===== src/rtl/fetch_unit_pkg.sv =====
// Shared types and default sizes for the instruction fetch front end.
// Defaults: 4-entry queue, 8-word instruction memory, 32-bit instructions.
package fetch_unit_pkg;

    localparam int FQ_DEPTH_DEF      = 4;
    localparam int FQ_DEPTH_LOG      = $clog2(FQ_DEPTH_DEF);
    localparam int MEMI_SIZE_LOG_DEF = 3;
    localparam int INST_LEN_DEF      = 32;

    typedef enum logic [1:0] {
        FETCH_IDLE  = 2'd0,
        FETCH_RUN   = 2'd1,
        FETCH_STALL = 2'd2
    } fetch_state_t;

endpackage


===== src/rtl/fetch_queue.sv =====
// Synchronous FIFO holding fetched {inst, pc} entries; flush has priority over push/pop.
// Latency: a push is visible at the head on the cycle after the write edge.
// Backpressure: push is dropped when full unless a pop happens in the same cycle.
module fetch_queue #(
    parameter int DEPTH = 4,
    parameter int W     = 8
) (
    input  logic                       clk,
    input  logic                       rst,
    input  logic                       push,
    input  logic [W-1:0]               push_dat,
    input  logic                       pop,
    input  logic                       flush,
    output logic [W-1:0]               head_dat,
    output logic                       full,
    output logic                       empty,
    output logic [$clog2(DEPTH):0]     count
);

    localparam int PW = $clog2(DEPTH);
    localparam int CW = PW + 1;

    logic [W-1:0]  r_mem [DEPTH];
    logic [PW-1:0] r_head;
    logic [PW-1:0] r_tail;
    logic [CW-1:0] r_count;
    logic          w_do_push;
    logic          w_do_pop;

    assign full      = (r_count == CW'(DEPTH));
    assign empty     = (r_count == '0);
    assign count     = r_count;
    assign head_dat  = r_mem[r_head];
    assign w_do_pop  = pop & ~empty;
    assign w_do_push = push & (~full | w_do_pop);

    // Pointers are exactly PW bits wide, so increments wrap modulo DEPTH.
    always_ff @(posedge clk or negedge rst) begin
        if (!rst) begin
            r_head  <= '0;
            r_tail  <= '0;
            r_count <= '0;
            for (int i = 0; i < DEPTH; i++) r_mem[i] <= '0;
        end else if (flush) begin
            r_head  <= '0;
            r_tail  <= '0;
            r_count <= '0;
        end else begin
            if (w_do_push) begin
                r_mem[r_tail] <= push_dat;
                r_tail        <= r_tail + 1'b1;
            end
            if (w_do_pop) r_head <= r_head + 1'b1;
            if (w_do_push && !w_do_pop)      r_count <= r_count + 1'b1;
            else if (!w_do_push && w_do_pop) r_count <= r_count - 1'b1;
        end
    end

endmodule


===== src/rtl/fetch_unit.sv =====
// In-order fetch: drives req_addr=pc, queues {resp_data, pc}, presents head to decode.
// Latency: instruction at pc in cycle N appears on out_* in cycle N+1; redirect-to-output is 2 cycles.
// Backpressure: out_ready low fills the queue, then fetch stalls with pc held; redirect flushes.
module fetch_unit
    import fetch_unit_pkg::*;
#(
    parameter int FQ_DEPTH      = FQ_DEPTH_DEF,
    parameter int MEMI_SIZE_LOG = MEMI_SIZE_LOG_DEF,
    parameter int INST_LEN      = INST_LEN_DEF
) (
    input  logic                     clk,
    input  logic                     rst,
    input  logic                     fetch_en,
    output logic [MEMI_SIZE_LOG-1:0] req_addr,
    input  logic [INST_LEN-1:0]      resp_data,
    output logic                     out_valid,
    input  logic                     out_ready,
    output logic [INST_LEN-1:0]      out_inst,
    output logic [MEMI_SIZE_LOG-1:0] out_pc,
    input  logic                     redirect_valid,
    input  logic [MEMI_SIZE_LOG-1:0] redirect_pc
);

    localparam int CW = $clog2(FQ_DEPTH) + 1;
    localparam int EW = INST_LEN + MEMI_SIZE_LOG;

    fetch_state_t             r_state;
    fetch_state_t             w_state_nxt;
    logic [MEMI_SIZE_LOG-1:0] r_pc;
    logic [EW-1:0]            w_q_head;
    logic                     w_q_full;
    logic                     w_q_empty;
    logic [CW-1:0]            w_q_count;
    logic                     w_pop;
    logic                     w_push;
    logic                     w_full_nxt;

    assign req_addr  = r_pc;
    assign out_valid = ~w_q_empty;
    assign out_inst  = out_valid ? w_q_head[EW-1:MEMI_SIZE_LOG] : '0;
    assign out_pc    = out_valid ? w_q_head[MEMI_SIZE_LOG-1:0]  : '0;
    assign w_pop     = out_valid & out_ready;
    assign w_push    = (r_state == FETCH_RUN) & ~redirect_valid & (~w_q_full | w_pop);

    fetch_queue #(
        .DEPTH (FQ_DEPTH),
        .W     (EW)
    ) u_queue (
        .clk      (clk),
        .rst      (rst),
        .push     (w_push),
        .push_dat ({resp_data, r_pc}),
        .pop      (w_pop & ~redirect_valid),
        .flush    (redirect_valid),
        .head_dat (w_q_head),
        .full     (w_q_full),
        .empty    (w_q_empty),
        .count    (w_q_count)
    );

    // Queue will be full after this edge and nothing is leaving it.
    assign w_full_nxt = ~w_pop & (w_q_full | (w_push & (w_q_count == CW'(FQ_DEPTH - 1))));

    always_comb begin
        w_state_nxt = r_state;
        if (redirect_valid) begin
            w_state_nxt = fetch_en ? FETCH_RUN : FETCH_IDLE;
        end else begin
            unique case (r_state)
                FETCH_IDLE: begin
                    if (fetch_en) w_state_nxt = FETCH_RUN;
                end
                FETCH_RUN: begin
                    if (!fetch_en)      w_state_nxt = FETCH_IDLE;
                    else if (w_full_nxt) w_state_nxt = FETCH_STALL;
                end
                FETCH_STALL: begin
                    if (!fetch_en) w_state_nxt = FETCH_IDLE;
                    else if (w_pop) w_state_nxt = FETCH_RUN;
                end
                default: w_state_nxt = FETCH_IDLE;
            endcase
        end
    end

    always_ff @(posedge clk or negedge rst) begin
        if (!rst) begin
            r_state <= FETCH_IDLE;
            r_pc    <= '0;
        end else begin
            r_state <= w_state_nxt;
            if (redirect_valid) r_pc <= redirect_pc;
            else if (w_push)    r_pc <= r_pc + 1'b1;
        end
    end

endmodule


===== config.mk =====
export PLATFORM = ihp-sg13g2
export DESIGN_NAME = fetch_unit
export DESIGN_NICKNAME = d
export VERILOG_FILES = /design/src/rtl/fetch_unit_pkg.sv /design/src/rtl/fetch_queue.sv /design/src/rtl/fetch_unit.sv
export SDC_FILE = /design/constraint.sdc
export NUM_CORES = 1
export LEC_CHECK = 0
export BUFFER_PORTS_ARGS = -buffer_cell sg13g2_buf_2
export CORE_UTILIZATION = 43
export CTS_CLUSTER_DIAMETER = 50
export CTS_CLUSTER_SIZE = 4
export DETAILED_ROUTE_END_ITERATION = 7
export SLEW_MARGIN = 20
export SYNTH_ARGS = -nofsm -noshare
export SYNTH_HDL_FRONTEND = slang
export SYNTH_SLANG_ARGS = --single-unit
export TNS_END_PERCENT = 1

===== constraint.sdc =====
create_clock -name clk -period 2.12 [get_ports clk]
set_input_delay 0 -clock clk [delete_from_list [all_inputs] [get_ports clk]]
set_output_delay 0 -clock clk [all_outputs]
set_load 0.005 [all_outputs]

==> parameters.txt, run 1 <==
Parameter                              Value

Drt
  Detailed-route vias per instance    6.52
  Wire length reported by the detailed router    about 23000 um
  Number of detailed-route iterations in the first pass    5
  Wire per inst    32.9 um
  Count of routing violations after the opening detailed-route iteration    between 200 and 250
  Antenna Violating Nets Remaining    0
  DRC violation count after routing    0
  Via count    about 4600

Synthesis
  Synth Net Count    526
  Area of the mapped netlist    13200 um2
  Yosys warns    1
  Post-synthesis average cell area    ~27 um2
  Unique cell type count in the Yosys netlist    31
  Mapped Cells    about 490
  Sequential-to-total area share from yosys stat    0.566
  Post-synthesis register bit count    roughly 150

Die
  Starting density of the core    0.444
  Overall die area    approximately 44000 um2
  Width of the chip    between 200 and 250 um
  Boundary Pins    79
  Die H    approximately 210 um
  Tap cells    0
  Floorplan core area    slightly below 30000 um2
  Cell Rows    45

Critical path
  Crit Path Category    register to primary output
  CP startpoint kind    register
  Biggest fanout along the worst timing path    8
  Critical path capture point type    primary output
  Arrival time reported for the critical path endpoint    1.63 ns
  Worst-case reg-to-reg path depth    5
  Required time of the critical path    around 2.1 ns

Final layout
  Core utilization of the finished layout    0.540
  Fin area    between 15000 and 20000 um2
  Area added between synthesis and finish    21.6%
  Proportion of layout cells with a drive suffix above 1    0.194
  Fin nets    740
  Diodes inserted    0

Power
  Switching pwr    roughly 1.4 mW
  Fraction of power consumed by combinational cells    0.096
  Cell area power density    approximately 550 nW/um2
  Internal cell power    7.35 mW
  Flop pwr share    0.537
  Portion of total power attributed to the clock network    0.367
  Max rail drop VDD    ~4500 uV
  Static leakage power    about 1000 nW
  Switching Fraction    0.164

Clock network
  Total number of clock tree sinks    between 150 and 200
  Number of buffers created by CTS    roughly 50
  CTS tree    done
  Number of buffers between clock root and the deepest sink    3
  Clock slew at reported path FFs    approximately 0.030 ns
  Setup Buffers After CTS    0
  Cells resized by post-CTS repair    0
  Cts-stage hold buffer count    42
  Clock tree root buffer cell    sg13g2_buf_8
  Clock insertion delay at the later pin of the skew report    0.38 ns
  Clock H-tree levels    5

GRT
  Vias in the first global route    roughly 5200
  Largest net degree at the start of global routing    17
  Remaining global-route overflow    0
  Global-route wire length before repair    between 30000 and 40000 um
  Number of antenna violations at the first check in global routing    0
  Overall routing resource usage    0.0714

Placed design
  Number of input and output port buffers inserted    78
  Setup WS pre-CTS    about 0.55 ns
  RD Place Congestion    between 0.4 and 0.5
  Post-detail-place hpwl    between 15000 and 20000 um
  Total cell area at the placement stage    between 10000 and 15000 um2

Timing
  Final Hold Violating Endpoints    0
  Slew Limit Fails    0
  RSZ-0062 raised after global routing    false
  Max-fanout violation count    1
  Post-layout worst setup margin    approximately 0.5 ns
  TNS Setup    0 ns
  Final critical path time including I/O delays and setup    1.63 ns
  Period utilization    0.768
  Worst Max-Slew Pin Slew    0.515 ns
  Final Skew    between 0.015 and 0.02 ns
  # setup viols final    0
  Peak Freq    around 610 MHz
  Max_slew headroom    0.795

Worst hold path
  Worst Hold Depth    4
  HP Class    primary input to register

Run status
  Violations in the final reports    max-fanout violations
  Result of the run    complete, but fails checks

Run
  Max capacitance violation total    0
-- metrics by stage --
step           hold WS [ns]  std cells  total power, mW
3_5_place_dp          0.169        607             5.56
3_3_place_gp          0.165        607             5.53
5_1_grt               0.155        706             9.08
2_1_floorplan        0.0855        486             5.28
6_report              0.197        706             8.80
4_1_cts               0.179        706             8.84
-- worst max-delay path: stages, from the launching register on --
cell	delay [ns]
sg13g2_dfrbpq_1	0.34
sg13g2_buf_1	0.40
sg13g2_mux4_1	0.35
sg13g2_and2_1	0.09
sg13g2_buf_2	0.07
-- cells in the mapped netlist --
cell | instances | area [um2]
sg13g2_a21oi_1 | 8 | 72.6
sg13g2_a221oi_1 | 2 | 29.0
sg13g2_a22oi_1 | 3 | 32.5
sg13g2_and2_1 | 38 | 345
sg13g2_buf_1 | 13 | 94.3
sg13g2_buf_16 | 6 | 272
sg13g2_buf_2 | 4 | 36.3
sg13g2_buf_4 | 4 | 58.1
sg13g2_buf_8 | 10 | 236
sg13g2_dfrbpq_1 | 152 | 7450
sg13g2_inv_1 | 5 | 27.2
sg13g2_mux2_1 | 140 | 2540
sg13g2_mux4_1 | 35 | 1330
sg13g2_nand2_1 | 8 | 58.1
sg13g2_nand2b_1 | 4 | 36.3
sg13g2_nand2b_2 | 2 | 29.0
sg13g2_nand3_1 | 4 | 36.3
sg13g2_nand3b_1 | 4 | 50.8
sg13g2_nand4_1 | 2 | 21.8
sg13g2_nor2_1 | 7 | 50.8
sg13g2_nor2_2 | 2 | 21.8
sg13g2_nor2b_1 | 6 | 54.4
sg13g2_nor2b_2 | 1 | 12.7
sg13g2_nor3_1 | 7 | 63.5
sg13g2_nor4_1 | 2 | 21.8
sg13g2_o21ai_1 | 10 | 90.7
sg13g2_or2_1 | 1 | 9.07
sg13g2_or2_2 | 1 | 10.9
sg13g2_or3_1 | 1 | 12.7
sg13g2_or4_1 | 2 | 29.0
sg13g2_xor2_1 | 2 | 29.0
-- layout by cell type (no fill, tap or decap), types with 7 or more instances in the layout --
cell and n:
sg13g2_buf_16 16, sg13g2_nor3_1 7, sg13g2_o21ai_1 10, sg13g2_mux2_1 140
sg13g2_nand2_1 8, sg13g2_dlygate4sd3_1 42, sg13g2_inv_1 13, sg13g2_mux4_1 35
sg13g2_buf_8 33, sg13g2_dfrbpq_1 152, sg13g2_buf_2 80, sg13g2_nor2_1 7
sg13g2_a21oi_1 8, sg13g2_buf_1 76, sg13g2_and2_1 38
-- power by group through the flow --
stage,clock network [mW],registers [mW],logic [mW]
2_1_floorplan,0,4.69,0.597
4_1_cts,3.26,4.73,0.854
5_1_grt,3.39,4.77,0.917
3_3_place_gp,0,4.75,0.785
6_report,3.23,4.73,0.842
3_5_place_dp,0,4.76,0.800
-- cell families (layout without fill, tap and decap cells) --
logic type	count (synthesis)	after routing	synth area share
mux	175	175	0.294
flops	152	152	0.566
simple gates	92	92	0.0656
buf+inv	42	262	0.0550
compound gates	23	23	0.0171
xor+xnor	2	2	0.00221
-- final cells by class --
class | count | area (um2)
sequential | 152 | 7450
clock buffer | 49 | 1500
inverter | 5 | 27.2
fill | 1513 | 13600
multi-input combinational | 292 | 4990
clock inverter | 8 | 43.5
timing repair buffer | 200 | 1990
-- routing by layer --
metal | track usage | up-vias | wire length (um) | share of wire
Metal5 | 0 | - | 0 | 0
Metal4 | 0 | 0 | 228 | 0.0098
Metal3 | 0.124 | 44 | 11300 | 0.49
Metal2 | 0.166 | 2200 | 11700 | 0.50
Metal1 | - | 2361 | - | -
-- path summary, 6_finish.rpt --
path / slack [ns] / end / from
min in group asynchronous: 0.23 / u_queue.r_mem[28] / rst
max reg2reg: 0.54 / u_queue.r_mem[100] / r_state[1]
max: 0.49 / out_inst[7] / u_queue.r_head[0]
min: 0.20 / req_addr[0] / redirect_pc[0]
min reg2reg: 0.31 / u_queue.r_mem[134] / u_queue.r_mem[134]
max in group asynchronous: 1.15 / u_queue.r_mem[7] / rst
-- registers in the layout (all words and copies together), names as in the netlist --
name            cells
u_queue.r_mem     140
req_addr            3
u_queue.count       3
r_state             2
u_queue.r_head      2
u_queue.r_tail      2
(Power assumes the default switching activity.)
==> inputs of run 2 (changes only) <==
--- a/config.mk
+++ b/config.mk
@@ -5,6 +5,7 @@
 export SDC_FILE = /design/constraint.sdc
 export NUM_CORES = 1
 export LEC_CHECK = 0
+export ABC_AREA = 1
 export BUFFER_PORTS_ARGS = -buffer_cell sg13g2_buf_2
 export CORE_UTILIZATION = 43
 export CTS_CLUSTER_DIAMETER = 50
==> constraint.sdc (replaced) <==
create_clock -name clk -period 1.7 [get_ports clk]
set_input_delay 0 -clock clk [delete_from_list [all_inputs] [get_ports clk]]
set_output_delay 0 -clock clk [all_outputs]
set_load 0.005 [all_outputs]
==> parameters.txt, run 2 <==
Parameter                              Value

Clock network
  Clock slew at reported path FFs    0.03 ns
  Clock insertion delay at the later pin of the skew report    0.37 ns
  Total number of clock tree sinks    152
  Clock tree root buffer cell    sg13g2_buf_8
  Clock H-tree levels    5
  Number of buffers between clock root and the deepest sink    3
  Number of buffers created by CTS    49
  CTS tree    done

Final layout
  Most frequent standard cell in the layout excluding fill and tap cells    sg13g2_o21ai_1
  Area added between synthesis and finish    21.6%
  Top register by number of flip-flops    u_queue.r_mem
  Fin area    ~17000 um2
  Proportion of layout cells with a drive suffix above 1    0.139
  Flip-flop count of the largest register after layout    140
  Fin nets    around 1100
  Count of placed standard cells in the final layout, fillers left out    1098
  Most frequent cells in the layout    sg13g2_o21ai_1, sg13g2_nand2_1, sg13g2_dfrbpq_1
  Diodes inserted    0

Drt
  DRC violation count after routing    0
  Metal2 Wirelength    13900 um
  Antenna Violating Nets Remaining    0
  Metal4 Wirelength    423 um
  Wire length reported by the detailed router    about 26000 um
  Detailed-route vias per instance    approximately 5.8
  Via count    around 6400
  Number of detailed-route iterations in the first pass    4
  DR WL Metal3    between 10000 and 15000 um
  Count of routing violations after the opening detailed-route iteration    310
  Wire per inst    about 24 um

Die
  Boundary Pins    between 70 and 80
  Width of the chip    213 um
  Cell Rows    46
  Overall die area    ~46000 um2
  Floorplan core area    31000 um2
  Tap cells    0
  Starting density of the core    0.442
  Die H    213 um

Run
  Max capacitance violation total    0

Critical path
  Highest cell delay on the worst timing path    0.24 ns
  Crit Path Category    register to primary output
  Most repeated library cell on the critical path    sg13g2_buf_2
  Worst-case reg-to-reg path depth    8
  Cell-by-cell listing of the critical path    nor2_2 > nand2_2 > inv_1 > buf_1 > buf_2 > a21oi_1 > buf_2
  Biggest fanout along the worst timing path    7
  Number of cells on the critical path    7
  Critical path capture point type    primary output
  R2R Setup Slk    about 0.3 ns
  CP delay by family, top    buffers and inverters
  Required time of the critical path    roughly 1.7 ns
  Slowest stage cell on the critical path    sg13g2_buf_1
  Number of buffers and inverters on the critical path    4
  Arrival time reported for the critical path endpoint    between 1.5 and 2 ns
  CP startpoint kind    register

Timing
  TNS Setup    0 ns
  Peak Freq    about 650 MHz
  Max-fanout violation count    1
  Max_slew headroom    0.905
  Period utilization    0.899
  # setup viols final    0
  Final critical path time including I/O delays and setup    about 1.5 ns
  Slew Limit Fails    0
  Final Hold Violating Endpoints    0
  Final Skew    roughly 0.0045 ns
  RSZ-0062 raised after global routing    false
  Post-layout worst setup margin    between 0.15 and 0.2 ns
  Worst Max-Slew Pin Slew    ~0.24 ns

GRT
  Busiest layer in global routing    Metal2
  Remaining global-route overflow    0
  Global routing usage on Metal2    0.191
  Vias in the first global route    between 6000 and 7000
  Number of antenna violations at the first check in global routing    0
  Overall routing resource usage    0.0797
  GR Util Metal4    0.000388
  Global-route wire length before repair    between 40000 and 50000 um
  Largest net degree at the start of global routing    17
  Grt Metal3 use    0.133

Power
  Post-layout total power    approximately 14 mW
  Max rail drop VDD    between 20000 and 30000 uV
  Cell area power density    ~830 nW/um2
  Static leakage power    ~1000 nW

Run status
  Violations in the final reports    max-fanout violations
  Result of the run    complete, but fails checks

Worst hold path
  Worst Hold Depth    4
  HP Class    primary input to register

Synthesis
  Top cell type's share of synthesized area    0.544
  Dominant synthesized flop cell    sg13g2_dfrbpq_1
  Area of the mapped netlist    around 14000 um2
  Synth Net Count    900
  List of most frequent post-synthesis cells    sg13g2_o21ai_1, sg13g2_nand2_1, sg13g2_dfrbpq_1
  Top area cells in the synthesized netlist    sg13g2_dfrbpq_1, sg13g2_o21ai_1, sg13g2_nand2_1
  Post-synthesis average cell area    ~16 um2
  Post-synthesis cell type with the largest combined area    sg13g2_dfrbpq_1
  Unique cell type count in the Yosys netlist    23
  Sequential-to-total area share from yosys stat    0.544
  Mapped Cells    860
  Post-synthesis register bit count    ~150
  Yosys warns    1
  Most numerous cell in the Yosys netlist    sg13g2_o21ai_1

Placed design
  RD Place Congestion    approximately 0.48
  Post-detail-place hpwl    19400 um
  Setup WS pre-CTS    0.316 ns
  Number of input and output port buffers inserted    78
  Total cell area at the placement stage    14400 um2
  Number of cells in the design after placement    around 1000
[run 2: worst paths after layout]
check,startpoint,to
worst min-delay path,redirect_pc[1],req_addr[1]
worst max register to register,r_state[0],u_queue.r_mem[6]
worst max-delay path,u_queue.count[0],out_inst[25]
worst min register to register,u_queue.r_mem[95],u_queue.r_mem[95]
min in group asynchronous,rst,u_queue.r_mem[129]
max in group asynchronous,rst,u_queue.r_mem[38]
[run 2: layer usage]
layer | share of wire | up-vias
Metal1 | - | 3401
Metal4 | 0.016 | 2
Metal5 | 0.0014 | -
Metal2 | 0.53 | 2947
Metal3 | 0.46 | 71
[run 2: where the power goes]
part / internal [mW] / total (mW) / switching [mW]
sequential: 6.50 / 6.89 / 0.387
clock: 2.80 / 4.05 / 1.25
combinational: 1.34 / 2.91 / 1.57
total: 10.6 / 13.9 / 3.21
[run 2: worst min-delay path: stages]
cell and delay [ns]:
sg13g2_dlygate4sd3_1 0.34, sg13g2_buf_2 0.07, sg13g2_o21ai_1 0.05, sg13g2_a21oi_1 0.04
[run 2: cell type report]
class / count / area (um2)
clock buffer: 49 / 1500
sequential: 152 / 7450
inverter: 89 / 484
multi-input combinational: 561 / 4840
timing repair buffer: 239 / 2310
fill: 1762 / 14300
clock inverter: 8 / 43.5
[run 2: kinds of logic after synthesis]
logic type / after synthesis / synth area share
buffers and inverters: 147 / 0.102
XOR/XNOR: 1 / 0.00106
AO/OA/AOI/OAI: 263 / 0.175
flip-flops: 152 / 0.544
AND/OR/NAND/NOR: 297 / 0.178
[run 2: repair_timing]
action                                  4_1_cts  5_1_grt
resized for setup                             0        1
endpoints found under the setup margin        0        7
setup buffers                                 0        0
hold buffers                                 42        0
hold endpoints to repair                    141        0
[run 2: per-stage QoR]
stage	utilization	hold WS, ns
after global routing	0.537	0.190
after global placement	0.465	0.196
after CTS	0.537	0.182
after detailed placement	0.465	0.196
after floorplan	-	0.0970
final	0.537	0.204
